===== config.mk =====
export PLATFORM = asap7
export DESIGN_NAME = adder_arbiter
export DESIGN_NICKNAME = d
export VERILOG_FILES = /design/src/rtl/adder_pkg.sv /design/src/rtl/adder_arbiter_adder.sv /design/src/rtl/adder_arbiter.sv
export SDC_FILE = /design/constraint.sdc
export NUM_CORES = 1
export LEC_CHECK = 0
export BUFFER_PORTS_ARGS = -buffer_cell BUFx2_ASAP7_75t_R
export CORE_MARGIN = 1
export CORE_UTILIZATION = 50
export CORNER = WC
export DETAILED_ROUTE_END_ITERATION = 16
export PLACE_DENSITY = 0.8
export SYNTH_ARGS = -nofsm -noshare
export SYNTH_HDL_FRONTEND = slang
export SYNTH_SLANG_ARGS = --single-unit

===== constraint.sdc =====
# times in ps, capacitances in fF
create_clock -name clk_i -period 778 [get_ports clk_i]
set_input_delay 155.6 -clock clk_i [delete_from_list [all_inputs] [get_ports clk_i]]
set_output_delay 155.6 -clock clk_i [all_outputs]
set_load 10 [all_outputs]

===== src/rtl/adder_pkg.sv =====
// Shared constants for the arbitrated adder block.
package adder_pkg;
  // Operand width of the shared adder.
  localparam int DATA_W      = 16;
  // Default number of requesters.
  localparam int NUM_REQ_DEF = 4;
  // Width of the sum field of a result entry (carry included).
  localparam int RES_W       = DATA_W + 1;
  // Width of a full result entry {id, sum} at the default requester count.
  localparam int ENTRY_W     = $clog2(NUM_REQ_DEF) + RES_W;
endpackage


===== src/rtl/adder_arbiter_adder.sv =====
// Shared registered adder: one-cycle latency, no reset.
// The output is meaningful only when the caller's in-flight tag says so.
module adder_arbiter_adder
  import adder_pkg::*;
#(
  parameter int W = adder_pkg::DATA_W
) (
  input  logic         clk_i,
  input  logic [W-1:0] a_i,
  input  logic [W-1:0] b_i,
  output logic [W:0]   sum_o
);
  logic [W:0] sum_d, sum_q;

  // Full-width unsigned sum, carry kept in the top bit.
  always_comb begin
    sum_d = {1'b0, a_i} + {1'b0, b_i};
  end

  // Result register; qualified downstream by the in-flight valid bit.
  always_ff @(posedge clk_i) begin
    sum_q <= sum_d;
  end

  assign sum_o = sum_q;
endmodule


===== src/rtl/adder_arbiter.sv =====
// Round-robin arbiter sharing one registered adder among NUM_REQ requesters.
// Credits bound in-flight plus buffered results to OUT_DEPTH, so the result
// FIFO can never overflow; issue is also allowed on a same-cycle pop.
module adder_arbiter
  import adder_pkg::*;
#(
  parameter int NUM_REQ   = NUM_REQ_DEF,
  parameter int DATA_W    = adder_pkg::DATA_W,
  parameter int OUT_DEPTH = 2
) (
  input  logic                       clk_i,
  input  logic                       rst_i,
  input  logic [NUM_REQ-1:0]         req_valid_i,
  output logic [NUM_REQ-1:0]         req_ready_o,
  input  logic [NUM_REQ*DATA_W-1:0]  req_a_i,
  input  logic [NUM_REQ*DATA_W-1:0]  req_b_i,
  output logic                       rsp_valid_o,
  input  logic                       rsp_ready_i,
  output logic [$clog2(NUM_REQ)-1:0] rsp_id_o,
  output logic [DATA_W:0]            rsp_sum_o,
  output logic                       busy_o
);
  localparam int ID_W  = $clog2(NUM_REQ);
  localparam int PTR_W = $clog2(OUT_DEPTH);
  localparam int CNT_W = $clog2(OUT_DEPTH + 1);

  logic              rst_d_q, rst_d_d;
  logic [ID_W-1:0]   ptr_q, ptr_d;
  logic [CNT_W-1:0]  credit_q, credit_d;
  logic              inflt_vld_q, inflt_vld_d;
  logic [ID_W-1:0]   inflt_id_q, inflt_id_d;
  logic [ID_W-1:0]   fifo_id_q  [OUT_DEPTH];
  logic [ID_W-1:0]   fifo_id_d  [OUT_DEPTH];
  logic [DATA_W:0]   fifo_sum_q [OUT_DEPTH];
  logic [DATA_W:0]   fifo_sum_d [OUT_DEPTH];
  logic [PTR_W-1:0]  wr_ptr_q, wr_ptr_d, rd_ptr_q, rd_ptr_d;
  logic [CNT_W-1:0]  count_q, count_d;

  logic [ID_W-1:0]   win, idx;
  logic              any_vld, fifo_vld, pop, push, issue_ok, accept;
  logic [DATA_W-1:0] op_a, op_b;
  logic [DATA_W:0]   add_sum;

  // Round-robin pick: scan from ptr+NUM_REQ down to ptr+1 so ptr+1 wins last.
  always_comb begin
    win     = '0;
    idx     = '0;
    any_vld = 1'b0;
    for (int k = NUM_REQ; k >= 1; k--) begin
      idx = ID_W'((int'(ptr_q) + k) % NUM_REQ);
      if (req_valid_i[idx]) begin
        win     = idx;
        any_vld = 1'b1;
      end
    end
  end

  assign fifo_vld = (count_q != '0);
  assign pop      = fifo_vld & rsp_ready_i & ~rst_i;
  assign push     = inflt_vld_q;
  assign issue_ok = (credit_q != '0) | pop;
  // Accepts are held off during reset and the cycle after it.
  assign accept   = any_vld & issue_ok & ~rst_i & ~rst_d_q;

  // One-hot ready to the winner only when an accept happens.
  always_comb begin
    req_ready_o = '0;
    if (accept) req_ready_o[win] = 1'b1;
  end

  assign op_a = req_a_i[win*DATA_W +: DATA_W];
  assign op_b = req_b_i[win*DATA_W +: DATA_W];

  adder_arbiter_adder #(.W(DATA_W)) u_add (
    .clk_i (clk_i),
    .a_i   (op_a),
    .b_i   (op_b),
    .sum_o (add_sum)
  );

  // Next state: credits, RR pointer, in-flight tag and inline FIFO.
  always_comb begin
    rst_d_d     = rst_i;
    credit_d    = credit_q;
    ptr_d       = ptr_q;
    inflt_vld_d = accept;
    inflt_id_d  = accept ? win : inflt_id_q;
    fifo_id_d   = fifo_id_q;
    fifo_sum_d  = fifo_sum_q;
    wr_ptr_d    = wr_ptr_q;
    rd_ptr_d    = rd_ptr_q;
    count_d     = count_q;

    if (accept && !pop)      credit_d = credit_q - CNT_W'(1);
    else if (pop && !accept) credit_d = credit_q + CNT_W'(1);

    if (accept) ptr_d = win;

    if (push) begin
      fifo_id_d[wr_ptr_q]  = inflt_id_q;
      fifo_sum_d[wr_ptr_q] = add_sum;
      wr_ptr_d = (wr_ptr_q == PTR_W'(OUT_DEPTH - 1)) ? '0 : wr_ptr_q + PTR_W'(1);
    end
    if (pop) begin
      rd_ptr_d = (rd_ptr_q == PTR_W'(OUT_DEPTH - 1)) ? '0 : rd_ptr_q + PTR_W'(1);
    end
    if (push && !pop)      count_d = count_q + CNT_W'(1);
    else if (pop && !push) count_d = count_q - CNT_W'(1);
  end

  // State registers with synchronous reset; reset drops all pending results.
  always_ff @(posedge clk_i) begin
    rst_d_q <= rst_d_d;
    if (rst_i) begin
      ptr_q       <= ID_W'(NUM_REQ - 1);
      credit_q    <= CNT_W'(OUT_DEPTH);
      inflt_vld_q <= 1'b0;
      inflt_id_q  <= '0;
      fifo_id_q   <= '{default: '0};
      fifo_sum_q  <= '{default: '0};
      wr_ptr_q    <= '0;
      rd_ptr_q    <= '0;
      count_q     <= '0;
    end else begin
      ptr_q       <= ptr_d;
      credit_q    <= credit_d;
      inflt_vld_q <= inflt_vld_d;
      inflt_id_q  <= inflt_id_d;
      fifo_id_q   <= fifo_id_d;
      fifo_sum_q  <= fifo_sum_d;
      wr_ptr_q    <= wr_ptr_d;
      rd_ptr_q    <= rd_ptr_d;
      count_q     <= count_d;
    end
  end

  // Outputs forced to zero while reset is asserted; payload zero when idle.
  assign rsp_valid_o = fifo_vld & ~rst_i;
  assign rsp_id_o    = rsp_valid_o ? fifo_id_q[rd_ptr_q]  : '0;
  assign rsp_sum_o   = rsp_valid_o ? fifo_sum_q[rd_ptr_q] : '0;
  assign busy_o      = ~rst_i & (inflt_vld_q | fifo_vld);
endmodule


## Word level (Yosys, flattened, before mapping)

Cells that the tools add are included.

- Multiply operators: 0
- Multiplexer cells: 39
- Divide/modulo/power cells: 0
- Magnitude comparators: 9
- $add $sub $neg: 11
- Reductions and logical operators: 13
- Bitwise operators: 13
- Equal/unequal tests: 0
- Shifts and indexed selects: 2

Operators with widths:

| cell | count |
|---|---|
| 64-bit by 7-bit indexed part select with 16-bit output | 2 |
| 17-bit 2-to-1 mux | 5 |
| 34-bit bitwise mux | 1 |
| 2-bit 2-to-1 mux | 13 |
| 16-bit by 16-bit adder with 17-bit output | 1 |
| 17-bit demux with 1-bit select | 1 |
| 2-bit by 3-bit < comparator with 1-bit output (second input constant) | 5 |
| 1-bit 2-to-1 mux | 11 |
| 2-bit by 1-bit adder with 2-bit output (second input constant) | 4 |
| 1-bit binary-select mux with 2-bit select | 4 |
| 2-bit nonzero test | 4 |
| 1-bit bitwise AND | 7 |
| 1-bit logical AND | 6 |
| 2-bit adder (second input constant) | 2 |
| 4-bit bitwise mux | 1 |
| 2-bit greater-or-equal comparator (second input constant) | 2 |
| 4-bit 2-to-1 mux | 1 |
| 1-bit NOT with 2-bit output | 2 |
| 2-bit by 1-bit subtractor with 2-bit output (second input constant) | 2 |
| 1-bit logical NOT | 3 |
| 1-bit adder (second input constant) | 2 |
| 1-bit demux with 2-bit select | 1 |
| 2-bit demux with 1-bit select | 1 |
| 2-bit by 1-bit greater-or-equal comparator with 1-bit output (second input constant) | 1 |
| 3 further kinds | 5 |

- Memory bits (read-only): 0
- Output and inout port bits: 25
- Register bits after elaboration: 67
- Logic and storage cells: 100
- Memories: 0
- Latch bits: 0
- Memory bits (writable): 0
- Input port bits: 135

## Longest topological paths before layout

Gate-level depths: netlist of run 1.

- Depth after elaboration: 14
- Gate-level depth with buffers: 16
- Mapped depth without buffers: 13

## Hierarchy

From an unflattened synthesis of run 1, not the netlist that was laid out.

- Cells, all modules: 676
- Area, all modules: 76.428 µm²

By module, submodules not included:

| module | times used | seq. area each (µm²) | cells an instance | area an instance (µm²) |
|---|---|---|---|---|
| adder_arbiter | 1 | 14.580 | 522 | 56.600 |
| adder_arbiter_adder | 1 | 4.957 | 154 | 19.829 |

## Least setup slack after synthesis of run 1

Ideal clock, no wire load.

- Path kind: input-to-reg
- Start point: input port req_valid_i[1]
- End point: register u_add.sum_q[14], in the netlist u_add.sum_o[14]
- Arrival: 733.8 ps
- Required time: 749.7 ps
- Cell stages on the path: 14
- Library setup time: 28.3 ps
- Buffers on the path: 1
- Setup slack: 15.9 ps
- Path through: AND2x4 > AOI21x1 > BUFx6f > AND3x1 > AOI221x1 > OR4x1 > INVx1 > FAx1 > MAJx2 > OAI21x1 > AOI22x1 > OR4x1 > OA211x2 > XNOR2x2

- Longest elaborated chain between the ends: 8
- Elaborated cells between the ends (all ways): 15
- Classes of those cells: 1 x add/sub; 2 x shift; 12 x mux

Ends and longest elaborated chain:

| what | line | source |
|---|---|---|
| from (decl) | adder_arbiter.sv:13 | `input logic [NUM_REQ-1:0] req_valid_i,` |
| 1-bit binary-select mux with 2-bit select | adder_arbiter.sv:51 | `if (req_valid_i[idx]) begin` |
| 1-bit 2-to-1 mux (not written as such) | adder_arbiter.sv:51 |  |
| 2-bit 2-to-1 mux (3 in series) | adder_arbiter.sv:51 |  |
| 2-bit 2-to-1 mux (*) | adder_arbiter.sv:51 |  |
| 64-bit by 7-bit indexed part select with 16-bit output (on tied branches) | adder_arbiter.sv:71, adder_arbiter.sv:72 |  |
| 16-bit by 16-bit adder with 17-bit output (*) | adder_arbiter_adder.sv:17 | `sum_d = {1'b0, a_i} + {1'b0, b_i};` |
| net u_add.sum_d[14] | adder_arbiter_adder.sv:13 | `logic [W:0] sum_d, sum_q;` |
| to (signal assigned) | adder_arbiter_adder.sv:22 | `sum_q <= sum_d;` |
| to (decl) | adder_arbiter_adder.sv:13 |  |

Mark *: on every way through the listed nets, which the timed path passes. The rest lies on a longest branch. The select of a mux whose other input is x is not followed.
A chain may end at the register's enable or synchronous reset.

## Worst setup path in the final report of run 1

- Start point: register ptr_q[0]
- End point: output port req_ready_o[0]

- Longest elaborated chain between the ends: 12
- Elaborated cells between the ends (all ways): 29
- Classes of those cells: 4 x add/sub; 2 x order compare; 19 x mux; 3 x bitwise; 1 x reduce/logical

Ends and longest elaborated chain:

| what | line | source |
|---|---|---|
| from (decl) | adder_arbiter.sv:28 | `logic [ID_W-1:0] ptr_q, ptr_d;` |
| from (signal assigned) | adder_arbiter.sv:115 | `ptr_q <= ID_W'(NUM_REQ - 1);` |
| from (signal assigned) | adder_arbiter.sv:125 | `ptr_q <= ptr_d;` |
| 2-bit by 1-bit adder with 2-bit output | adder_arbiter.sv:50 | `idx = ID_W'((int'(ptr_q) + k) % NUM_REQ);` |
| 1-bit binary-select mux with 2-bit select | adder_arbiter.sv:51 |  |
| 1-bit 2-to-1 mux (not written as such) | adder_arbiter.sv:51 |  |
| 2-bit 2-to-1 mux (4 in series) | adder_arbiter.sv:51 |  |
| 2-bit by 3-bit < comparator with 1-bit output (not written as such) / 2-bit by 1-bit greater-or-equal comparator with 1-bit output (equally long branches) | adder_arbiter.sv:68 | `if (accept) req_ready_o[win] = 1'b1;` |
| 1-bit logical AND (not written as such) | adder_arbiter.sv:68 |  |
| 1-bit 2-to-1 mux (not written as such) | adder_arbiter.sv:68 |  |
| 1-bit demux with 2-bit select | adder_arbiter.sv:68 |  |
| 4-bit 2-to-1 mux (*) | adder_arbiter.sv:68 |  |
| to (decl) | adder_arbiter.sv:14 | `output logic [NUM_REQ-1:0] req_ready_o,` |

Every way passes the cells marked *; elsewhere a longest branch is shown, timed or not. The select of a mux whose other input is x is not followed.

==> results.md, run 1 <==
* Fin crit share at 0.947
* WP data arrival at 581 ps
* Sequential Power Share at 0.300
* Area share of the largest cell type after synthesis at 0.247
* Crit path cell chain: NAND2x1 > OA21x2 > OA21x2 > AND2x2 > BUFx2 > AND3x1 > BUFx2
* Status: completed
* Fin crit period at 737 ps
* Routed via count at 6518
* Global Route Usage Sum at 0.0996
* Distinct cells, synth at 33
* Sw frac at 0.337
* Post_cts resized at 0
* Worst-Skew Late Latency at 90 ps
* Total chip power at 414 uW
* Worst setup SP type: register
* Most frequent cells in the layout: BUFx2, AND3x1, NAND2x1, DFFHQNx1, OA211x2
* Antenna Nets Post-Route at 0
* Synthesized-area fraction occupied by adder cells at 0.0242
* Fmax at 1.36 GHz
* Cell row count at 46
* Cell with the largest stage delay on the worst path: DFFHQNx1
* Power density cells at 4380 nW/um2
* Port buffer count at 159
* Max stage delay on crit path at 110 ps
* Hold WS at 78.9 ps
* Post-synthesis xor/xnor area fraction at 0.0775
* Die X at 14.6 um
* Fraction of layout cells with a size suffix above 1 at 0.517
* First-pass GRT wire length at 2.80 mm
* Crit Path Class: reg2out
* Initial Util at 0.508
* Mean area per synthesized cell at 0.115 um2
* Commonest non-fill, non-tap cell in the layout: BUFx2
* Core area at 156 um2
* Compound-Gate Fraction of Synth Area at 0.266
* Register area share after synthesis at 0.247
* Simple-Gate Fraction of Synth Area at 0.252
* Fillers at 799
* Setup-failing EPs final at 0
* Mapped Cells at 685
* NetSw at 139 uW
* Leakage power at 1.13 uW
* WP data required at 622 ps
* Clock transition at the registers of the reported paths at 33 ps
* H-tree depth at 3
* M2 Routed Length at 631 um
* Mapped Nets at 821
* WL per Instance at 1.85 um
* Max Root-Sink Buffers at 2
* Layout Cells excl Fill at 935
* Chip height at 14.6 um
* Largest net degree at the start of global routing at 48
* M4 wire length at 215 um
* Area grow syn2layout at 19.7%
* P_int at 273 uW
* Number of synthesized register bits at 67
* Ys flop type: DFFHQNx1
* Avg Vias per Cell at 6.97
* Slew HR at 0.166
* Synth area leaders: DFFHQNx1, OA211x2, BUFx2, AND3x1, NAND2x1
* Cell area after synthesis at 79.0 um2
* Crit path max fanout at 12
* Post-synth ARST share at 0
* M3 WL post-DR at 825 um
* Largest family of logic cells by synthesized area: compound AO/OA/AOI/OAI gates
* Final TNS setup at 0 ps
* Yosys top cell by area: DFFHQNx1
* Reg area at 19.6 um2
* CTS tree: done
* Vias in the first global route at 6123
* DRC at 0
* Dpl cells at 919
* Clk sink count at 67
* Multi-input logic area at 48.9 um2
* Worst Setup End Kind: output pin
* Routed WL at 1.73 mm
* Hold-fix buffers, CTS at 0
* Combinational share of power at 0.559
* VDD IR max at 1320 uV
* Final GP Congestion at 0.576
* Ys Warns at 1
* Least-Margin Pin Slew at 267 ps
* Total gr overflow at 0
* DP Wirelength at 1.45 mm
* Pre-Repair DR Iteration Count at 4
* Clock power frac at 0.141
* Drt initial violations at 197
* Post-CTS Setup Inserts at 0
* Root buffer cell: BUFx4
* RSZ-0062 raised after global routing: false
* Fin. Hold Viols at 0
* HP Class: in2reg
* Fin util at 0.608
* Die Area at 212 um2
* Fin. max-slew vios at 0
* Nets@finish at 974
* TritonCTS Buffers at 9
* I/O pin total at 160
* Clock Skews at 6.08 ps
* Max cap viols at 0
* Ant. Diodes at 0
## worst max-delay path: cells and delay by family (launching register included)
kind | cells | cell delay [ps]
buffers and inverters | 2 | 116
and+or+nand+nor | 3 | 157
AOI/OAI and AO/OA | 2 | 103
DFF | 1 | 110
## metal layers
metal  track usage  share of wire  vias up
M1               -              -     2637
M2           0.215           0.37     3379
M3           0.197           0.48      430
M4          0.0509           0.12       72
M5          0.0232          0.031        0
M6               0              0        0
M7               0              0        -
## per-stage QoR
step                cell area [um2]  worst slack, ps
global placement               92.7            -6.59
CTS                            94.5             46.9
detailed placement             92.7            -16.3
finish                         94.5             41.5
global route                   94.5             23.5
floorplan                      79.0             15.9
## final timing paths
path / slack [ps] / to / startpoint / cells past startpoint
worst max-delay path: 41 / req_ready_o[0] / ptr_q[0] / 7
worst min-delay path: 79 / rst_d_q / rst_i / 1
worst max register to register: 48 / u_add.sum_o[9] / ptr_q[0] / 13
worst min register to register: 108 / credit_q[1] / credit_q[1] / 2
## Yosys cell counts (15+ instances only)
master,instances
AND2x2,20
AND3x1,78
AO21x1,37
AO221x1,18
BUFx2,99
DFFHQNx1,67
INVx1,59
NAND2x1,73
OA211x2,64
OA21x2,23
OAI21x1,15
XNOR2x2,19
XOR2x2,17
## final cells by class
type,count,area share
Timing Repair Buffer,247,0.200
Clock inverter,2,0.00185
Multi-Input combinational cell,454,0.518
Tap cell,92,0.0284
Inverter,59,0.0275
Sequential cell,67,0.207
Clock buffer,14,0.0177
## kinds of logic after synthesis
kind of cell               after synthesis
xor gates and xnor gates                38
adders and majority gates               14
DFF                                     67
and+or+nand+nor                        222
buffers and inverters                  164
AOI/OAI and AO/OA                      180
## power by group through the flow
| stage | sequential (uW) | combinational (uW) | clock [uW] |
|---|---|---|---|
| 3_5_place_dp | 127 | 231 | 0 |
| 3_3_place_gp | 127 | 227 | 0 |
| 2_1_floorplan | 124 | 183 | 0 |
| 5_1_grt | 125 | 241 | 61.9 |
| 6_report | 124 | 231 | 58.5 |
| 4_1_cts | 124 | 231 | 59.2 |
## sequential cells by signal, indices dropped and copies added, names as in the netlist
register,count
fifo_sum_q,34
u_add.sum_o,17
fifo_id_q,4
count_q,2
credit_q,2
inflt_id_q,2
ptr_q,2
inflt_vld_q,1
rd_ptr_q,1
rst_d_q,1
wr_ptr_q,1
(Power assumes the default switching activity.)
==> run 2, diff against run 1 <==
--- a/config.mk
+++ b/config.mk
@@ -6,11 +6,13 @@
 export NUM_CORES = 1
 export LEC_CHECK = 0
 export BUFFER_PORTS_ARGS = -buffer_cell BUFx2_ASAP7_75t_R
+export CELL_PAD_IN_SITES_DETAIL_PLACEMENT = 0
+export CELL_PAD_IN_SITES_GLOBAL_PLACEMENT = 1
 export CORE_MARGIN = 1
-export CORE_UTILIZATION = 50
+export CORE_UTILIZATION = 42
 export CORNER = WC
 export DETAILED_ROUTE_END_ITERATION = 16
-export PLACE_DENSITY = 0.8
+export PLACE_DENSITY_LB_ADDON = 0.1
 export SYNTH_ARGS = -nofsm -noshare
 export SYNTH_HDL_FRONTEND = slang
 export SYNTH_SLANG_ARGS = --single-unit
==> constraint.sdc (replaced) <==
# times in ps, capacitances in fF
create_clock -name clk_i -period 680 [get_ports clk_i]
set_input_delay 136 -clock clk_i [delete_from_list [all_inputs] [get_ports clk_i]]
set_output_delay 136 -clock clk_i [all_outputs]
set_load 10 [all_outputs]
==> run 2 against run 1 <==
The flow now finishes with violations (setup timing). Register-to-register slack got worse by 68 ps. Setup slack got worse by 61 ps. Critical path depth increased by 7. Core utilization decreased by 7.0 points. Clock skew increased by 1.4 ps. Global-route usage decreased by 0.88 points. Die area increased by 16%. Combinational power increased by 22%. First-iteration DRC count increased by 3.6%. Routed wire length increased by 7.0%. Non-clock buffer count increased by 36. Sequential share of layout area decreased by 0.97 points. Largest power group unchanged.
==> results.md, run 2 (synthesis gave the netlist of run 1 again) <==
* RR Startpoint: ptr_q[0]
* Core area at 184 um2 (+19%)
* WP data arrival at 770 ps (+189 ps)
* DRC at 0 (unchanged)
* Failing checks: setup timing
* Largest Register: fifo_sum_q
* Buf/Inv on CP at 2 (unchanged)
* Max Root-Sink Buffers at 2 (unchanged)
* Clock transition at the registers of the reported paths at 36 ps (+4 ps)
* Leakage power at 1.22 uW (+8.0%)
* DP Worst Slack at -91.4 ps (-75.1 ps)
* Drt initial violations at 204 (+3.6%)
* Global Route Usage Sum at 0.0908 (-0.00882)
* Setup-failing EPs final at 7 (+7)
* Fin. Hold Viols at 0 (unchanged)
* TritonCTS Buffers at 9 (unchanged)
* Commonest non-fill, non-tap cell in the layout: BUFx2
* Port buffer count at 159 (unchanged)
* Avg Vias per Cell at 6.64 (-4.8%)
* CP most frequent cell: OR4x1
* Cell with the largest stage delay on the worst path: DFFHQNx1
* CTS tree: done
* Multi-input logic area at 49.2 um2 (+0.51%)
* Vias in the first global route at 6175 (+0.85%)
* Fin. max-slew vios at 0 (unchanged)
* CP Launch Point: ptr_q[0]
* Routed via count at 6496 (-0.34%)
* Worst Setup End Kind: register
* Worst-Skew Late Latency at 92 ps (+2 ps)
* I/O pin total at 160 (unchanged)
* Clk sink count at 67 (unchanged)
* HP Class: in2reg
* VDD IR max at 1440 uV (+9.6%)
* Routed WL at 1.85 mm (+7.0%)
* Antenna Nets Post-Route at 0 (unchanged)
* Power density cells at 5090 nW/um2 (+16%)
* Ant. Diodes at 0 (unchanged)
* Hold Startpoint: rst_i
* Fin crit share at 1.03
* Least-Margin Pin Slew at 208 ps (-58.3 ps)
* Initial Util at 0.428 (-0.0794)
* Die X at 15.7 um (+7.9%)
* Crit path cell chain: AND2x4 > AOI21x1 > BUFx6f > AO21x1 > AOI211x1 > OR4x1 > INVx1 > FAx1 > MAJx2 > OAI21x1 > AOI22x1 > OR4x1 > OA211x2 > XNOR2x2
* WL per Instance at 1.89 um (+2.1%)
* Final GP Congestion at 0.545 (-5.4%)
* Reg area at 19.6 um2 (unchanged)
* Max stage delay on crit path at 108 ps (-3 ps)
* Pre-Repair DR Iteration Count at 4 (unchanged)
* First-pass GRT wire length at 2.94 mm (+5.1%)
* Worst setup SP type: register
* Status: complete, but fails checks
* Total gr overflow at 0 (unchanged)
* Setup ws final at -19.6 ps (-61.1 ps)
* Most frequent cells in the layout: BUFx2, AND3x1, NAND2x1, DFFHQNx1, OA211x2
* CP delay by family, top: compound AO/OA/AOI/OAI gates
* WP data required at 751 ps (+128 ps)
* Clock Skews at 7.46 ps (+1.38 ps)
* RSZ-0062 raised after global routing: true
* Crit Path Class: reg2reg
* Crit path max fanout at 7 (-5)
* Largest net degree at the start of global routing at 48 (unchanged)
* Cell row count at 50 (+8.7%)
* Fraction of layout cells with a size suffix above 1 at 0.542 (+0.0243)
* Fin util at 0.538 (-0.0698)
* Final TNS setup at -76.6 ps (-76.6 ps)
* DP Wirelength at 1.49 mm (+3.0%)
* Slew HR at 0.348 (+0.182)
* H-tree depth at 3 (unchanged)
* Total chip power at 505 uW (+22%)
* Fillers at 1033 (+29%)
* Hold WS at 56.5 ps (-22.3 ps)
* Fin crit period at 700 ps
* Max cap viols at 0 (unchanged)
* Max FFs per register at 34 (unchanged)
* Fmax at 1.43 GHz
* Die Area at 247 um2 (+16%)
* Chip height at 15.7 um (+7.9%)
* Root buffer cell: BUFx4
* Area grow syn2layout at 25.5%
* Nets@finish at 1010 (+3.7%)
-- run 2: final timing paths --
kind / slack, ps / depth (start not counted) / endpoint
worst max-delay path: -20 / 14 / u_add.sum_o[14]
worst min-delay path: 57 / 1 / rst_d_q
worst max register to register: -20 / 14 / u_add.sum_o[14]
worst min register to register: 105 / 2 / credit_q[1]
-- run 2: per-layer routing --
layer | wire, um | vias up | part of all wire | GRT usage
M6 | 0 | 0 | 0 | 0
M2 | 768 | 3385 | 0.42 | 0.213
M7 | 0 | - | 0 | 0
M3 | 815 | 347 | 0.44 | 0.167
M5 | 62 | 0 | 0.034 | 0.0247
M4 | 200 | 56 | 0.11 | 0.0402
M1 | - | 2708 | - | -
-- run 2: timing repair --
| item | CTS | global route |
|---|---|---|
| setup buffers | 9 | 3 |
| endpoints found under the setup margin | 14 | 14 |
| pin swaps | 12 | 11 |
| hold buffers | 0 | 0 |
| cloned | 3 | 2 |
| endpoints found under the hold margin | 0 | 0 |
| gates resized for setup | 19 | 26 |
-- run 2: report_power, final --
| group | switching [uW] | internal [uW] | leakage [uW] | total (uW) |
|---|---|---|---|---|
| sequential | 13.7 | 127 | 0.188 | 141 |
| clock | 33.4 | 50.2 | 0.0447 | 83.7 |
| combinational | 119 | 161 | 0.987 | 281 |
-- run 2: per-stage QoR --
stage,area [um2],instances
2_1_floorplan,79.0,685
3_3_place_gp,94.2,946
3_5_place_dp,94.2,946
4_1_cts,98.1,974
5_1_grt,99.2,979
6_report,99.2,979
-- run 2: final cells by class --
cell class                      count  area share
Sequential cell                    67       0.197
Timing Repair Buffer              283       0.228
Clock buffer                       13      0.0213
Inverter                           59      0.0263
Multi-Input combinational cell    454       0.496
Clock inverter                      3     0.00250
Tap cell                          100      0.0294
==> run 3, diff against run 2 <==
--- a/config.mk
+++ b/config.mk
@@ -5,11 +5,12 @@
 export SDC_FILE = /design/constraint.sdc
 export NUM_CORES = 1
 export LEC_CHECK = 0
+export ABC_AREA = 1
 export BUFFER_PORTS_ARGS = -buffer_cell BUFx2_ASAP7_75t_R
 export CELL_PAD_IN_SITES_DETAIL_PLACEMENT = 0
 export CELL_PAD_IN_SITES_GLOBAL_PLACEMENT = 1
 export CORE_MARGIN = 1
-export CORE_UTILIZATION = 42
+export CORE_UTILIZATION = 43
 export CORNER = WC
 export DETAILED_ROUTE_END_ITERATION = 16
 export PLACE_DENSITY_LB_ADDON = 0.1
==> run 3 against run 2 <==
The flow still finishes with violations (setup timing). Via count rose by 24%. Routed wire length rose by 22%. Maximum frequency fell by 5.4%. Final area rose by 32%. Core utilization rose by 0.49 points. First-iteration DRC count fell by 57%. Setup slack got worse by 40 ps. Synthesized area rose by 35%. Largest power group unchanged.
==> results.md, run 3 <==
* Ys flop type: DFFHQNx1
* Synth top cells by count: INVx1, AOI21x1, NAND2x1, OAI21x1
* Count leader, synth: INVx1
* Max FFs per register at 34 (unchanged)
* Mapped Nets at 1135 (+38%)
* Fin crit period at 739 ps (+39.9 ps)
* RSZ-0062 raised after global routing: true
* Total gr overflow at 0 (unchanged)
* Hold-fix buffers, CTS at 0 (unchanged)
* Nets@finish at 1361 (+35%)
* Power density cells at 8440 nW/um2 (+66%)
* Chip height at 17.7 um (+13%)
* Antenna Nets Post-Route at 0 (unchanged)
* Clock transition at the registers of the reported paths at 31 ps (-5 ps)
* Area grow syn2layout at 22.8%
* Slew HR at 0.192 (-0.157)
* Cell row count at 57 (+14%)
* Clk sink count at 67 (unchanged)
* Number of synthesized register bits at 67 (unchanged)
* Commonest non-fill, non-tap cell in the layout: BUFx2
* Leakage power at 1.59 uW (+30%)
* Port buffer count at 159 (unchanged)
* Fmax at 1.35 GHz (-5.4%)
* First-pass GRT wire length at 3.75 mm (+28%)
* DP Area at 123 um2 (+31%)
* Crit Path Class: reg2reg
* Fin util at 0.543 (+0.00492)
* Largest net degree at the start of global routing at 44 (-8.3%)
* Core area at 241 um2 (+31%)
* CTS tree: done
* Root buffer cell: BUFx4
* I/O pin total at 160 (unchanged)
* Routed via count at 8063 (+24%)
* Pre-Repair DR Iteration Count at 4 (unchanged)
* Post-synth ARST share at 0 (unchanged)
* WL per Instance at 1.68 um (-11%)
* Synth area leaders: DFFHQNx1, AOI21x1, NAND2x1, OAI21x1, INVx1
* WP data arrival at 809 ps (+38 ps)
* Distinct cells, synth at 34 (+3.0%)
* Area share of the largest cell type after synthesis at 0.183 (-0.0638)
* Die X at 17.7 um (+13%)
* Crit path max fanout at 8 (+1)
* Dpl cells at 1305 (+38%)
* Fin. max-slew vios at 0 (unchanged)
* Max cap viols at 0 (unchanged)
* Final TNS setup at -797 ps (-721 ps)
* Setup-failing EPs final at 17 (+10)
* Fillers at 1504 (+46%)
* Final GP Congestion at 0.571 (+4.9%)
* Register area share after synthesis at 0.183 (-0.0638)
* M3 WL post-DR at 1.10 mm (+35%)
* Cell area after synthesis at 106 um2 (+35%)
* DRC at 0 (unchanged)
* Post-route cell area at 131 um2 (+32%)
* Failing checks: setup timing
* Initial Util at 0.442 (+0.0134)
* Ant. Diodes at 0 (unchanged)
* Layout Cells excl Fill at 1344 (+37%)
* Drt initial violations at 88 (-57%)
* Fin. Hold Viols at 0 (unchanged)
* Worst Setup End Kind: register
* Global Route Usage Sum at 0.0894 (-0.00139)
* Clock Skews at 5.74 ps (-1.72 ps)
* Avg Vias per Cell at 6.00 (-9.6%)
* Routed WL at 2.26 mm (+22%)
* Reg area at 19.6 um2 (unchanged)
* TritonCTS Buffers at 9 (unchanged)
* Setup ws final at -59.5 ps (-39.9 ps)
* Fraction of layout cells with a size suffix above 1 at 0.393 (-0.148)
* Least-Margin Pin Slew at 259 ps (+50.2 ps)
* H-tree depth at 3 (unchanged)
* WP data required at 749 ps (about the same)
* Mapped Cells at 999 (+46%)
* Worst setup SP type: register
* Yosys top cell by area: DFFHQNx1
* Vias in the first global route at 7993 (+29%)
* Fin crit share at 1.09 (+0.0586)
* M4 wire length at 145 um (-28%)
* Largest Register: fifo_sum_q
* Multi-input logic area at 70.1 um2 (+43%)
* Mean area per synthesized cell at 0.107 um2 (-7.6%)
* Die Area at 315 um2 (+27%)
* Worst-Skew Late Latency at 90 ps (about the same)
* DP Wirelength at 1.88 mm (+26%)
* Status: complete, but fails checks
* Most frequent cells in the layout: BUFx2, INVx1, AOI21x1, NAND2x1, OAI21x1
* VDD IR max at 2660 uV (+85%)
* Ys Warns at 1 (unchanged)
* Max Root-Sink Buffers at 2 (unchanged)
* HP Class: in2reg
* M2 Routed Length at 918 um (+20%)
* Total chip power at 1100 uW (+120%)
==> run 3: timing repair <==
item	CTS	global route
setup buffers	14	2
pin swaps	37	4
endpoints found under the setup margin	17	19
cloned	7	0
gates resized for setup	84	3
==> run 3: power by group <==
part	switching [uW]	internal (uW)
clock network	30.3	33.9
logic	485	407
registers	9.11	137
==> run 3: final timing paths <==
check             startpoint  slack (ps)  cells past startpoint         endpoint
setup / recovery    ptr_q[0]         -59                     19  u_add.sum_o[13]
hold / removal         rst_i          99                      2          rst_d_q
setup reg to reg    ptr_q[0]         -59                     19  u_add.sum_o[13]
hold reg to reg     wr_ptr_q         107                      2         wr_ptr_q
==> run 3: stage by stage <==
step | worst slack [ps] | hold WS [ps]
after CTS | -62.2 | 96.1
final | -59.5 | 98.8
after global routing | -94.8 | 93.3
after detailed placement | -108 | 105
after floorplan | -113 | 103
after global placement | -105 | 105
==> run 3: cell type report <==
type | instances | share of cell area
Multi-Input combinational cell | 628 | 0.536
Timing Repair Buffer | 306 | 0.203
Sequential cell | 67 | 0.149
Inverter | 213 | 0.0726
Tap cell | 114 | 0.0254
Clock buffer | 16 | 0.0133
==> run 3: critical path, stage by stage, from the launching register on <==
cell	delay [ps]
DFFHQNx1	92
BUFx3	49
XNOR2x1	47
NOR2x1	35
NOR2x1	27
AOI21x1	38
NAND2x2	38
BUFx6f	45
BUFx12f	34
BUFx2	26
AOI21x1	14
OAI21x1	27
NAND2x2	18
XOR2x2	64
NAND2x2	24
NOR2x1	25
AND2x2	37
AND2x2	31
OAI21x1	19
NAND2x2	19
==> run 3: per-layer routing <==
metal  part of all wire  global-route usage
M7                    0                   0
M6                    0                   0
M5                0.042              0.0265
M4                0.064              0.0276
M3                 0.49               0.179
M2                 0.41               0.202
==> run 3: cells by family after synthesis <==
kind of cell	Yosys count	share of synthesized area
AO/OA/AOI/OAI	326	0.351
buffers and inverters	304	0.173
AND/OR/NAND/NOR	261	0.231
flip-flops	67	0.183
XOR/XNOR	39	0.0590
adder cells (fa/ha/maj)	2	0.00315
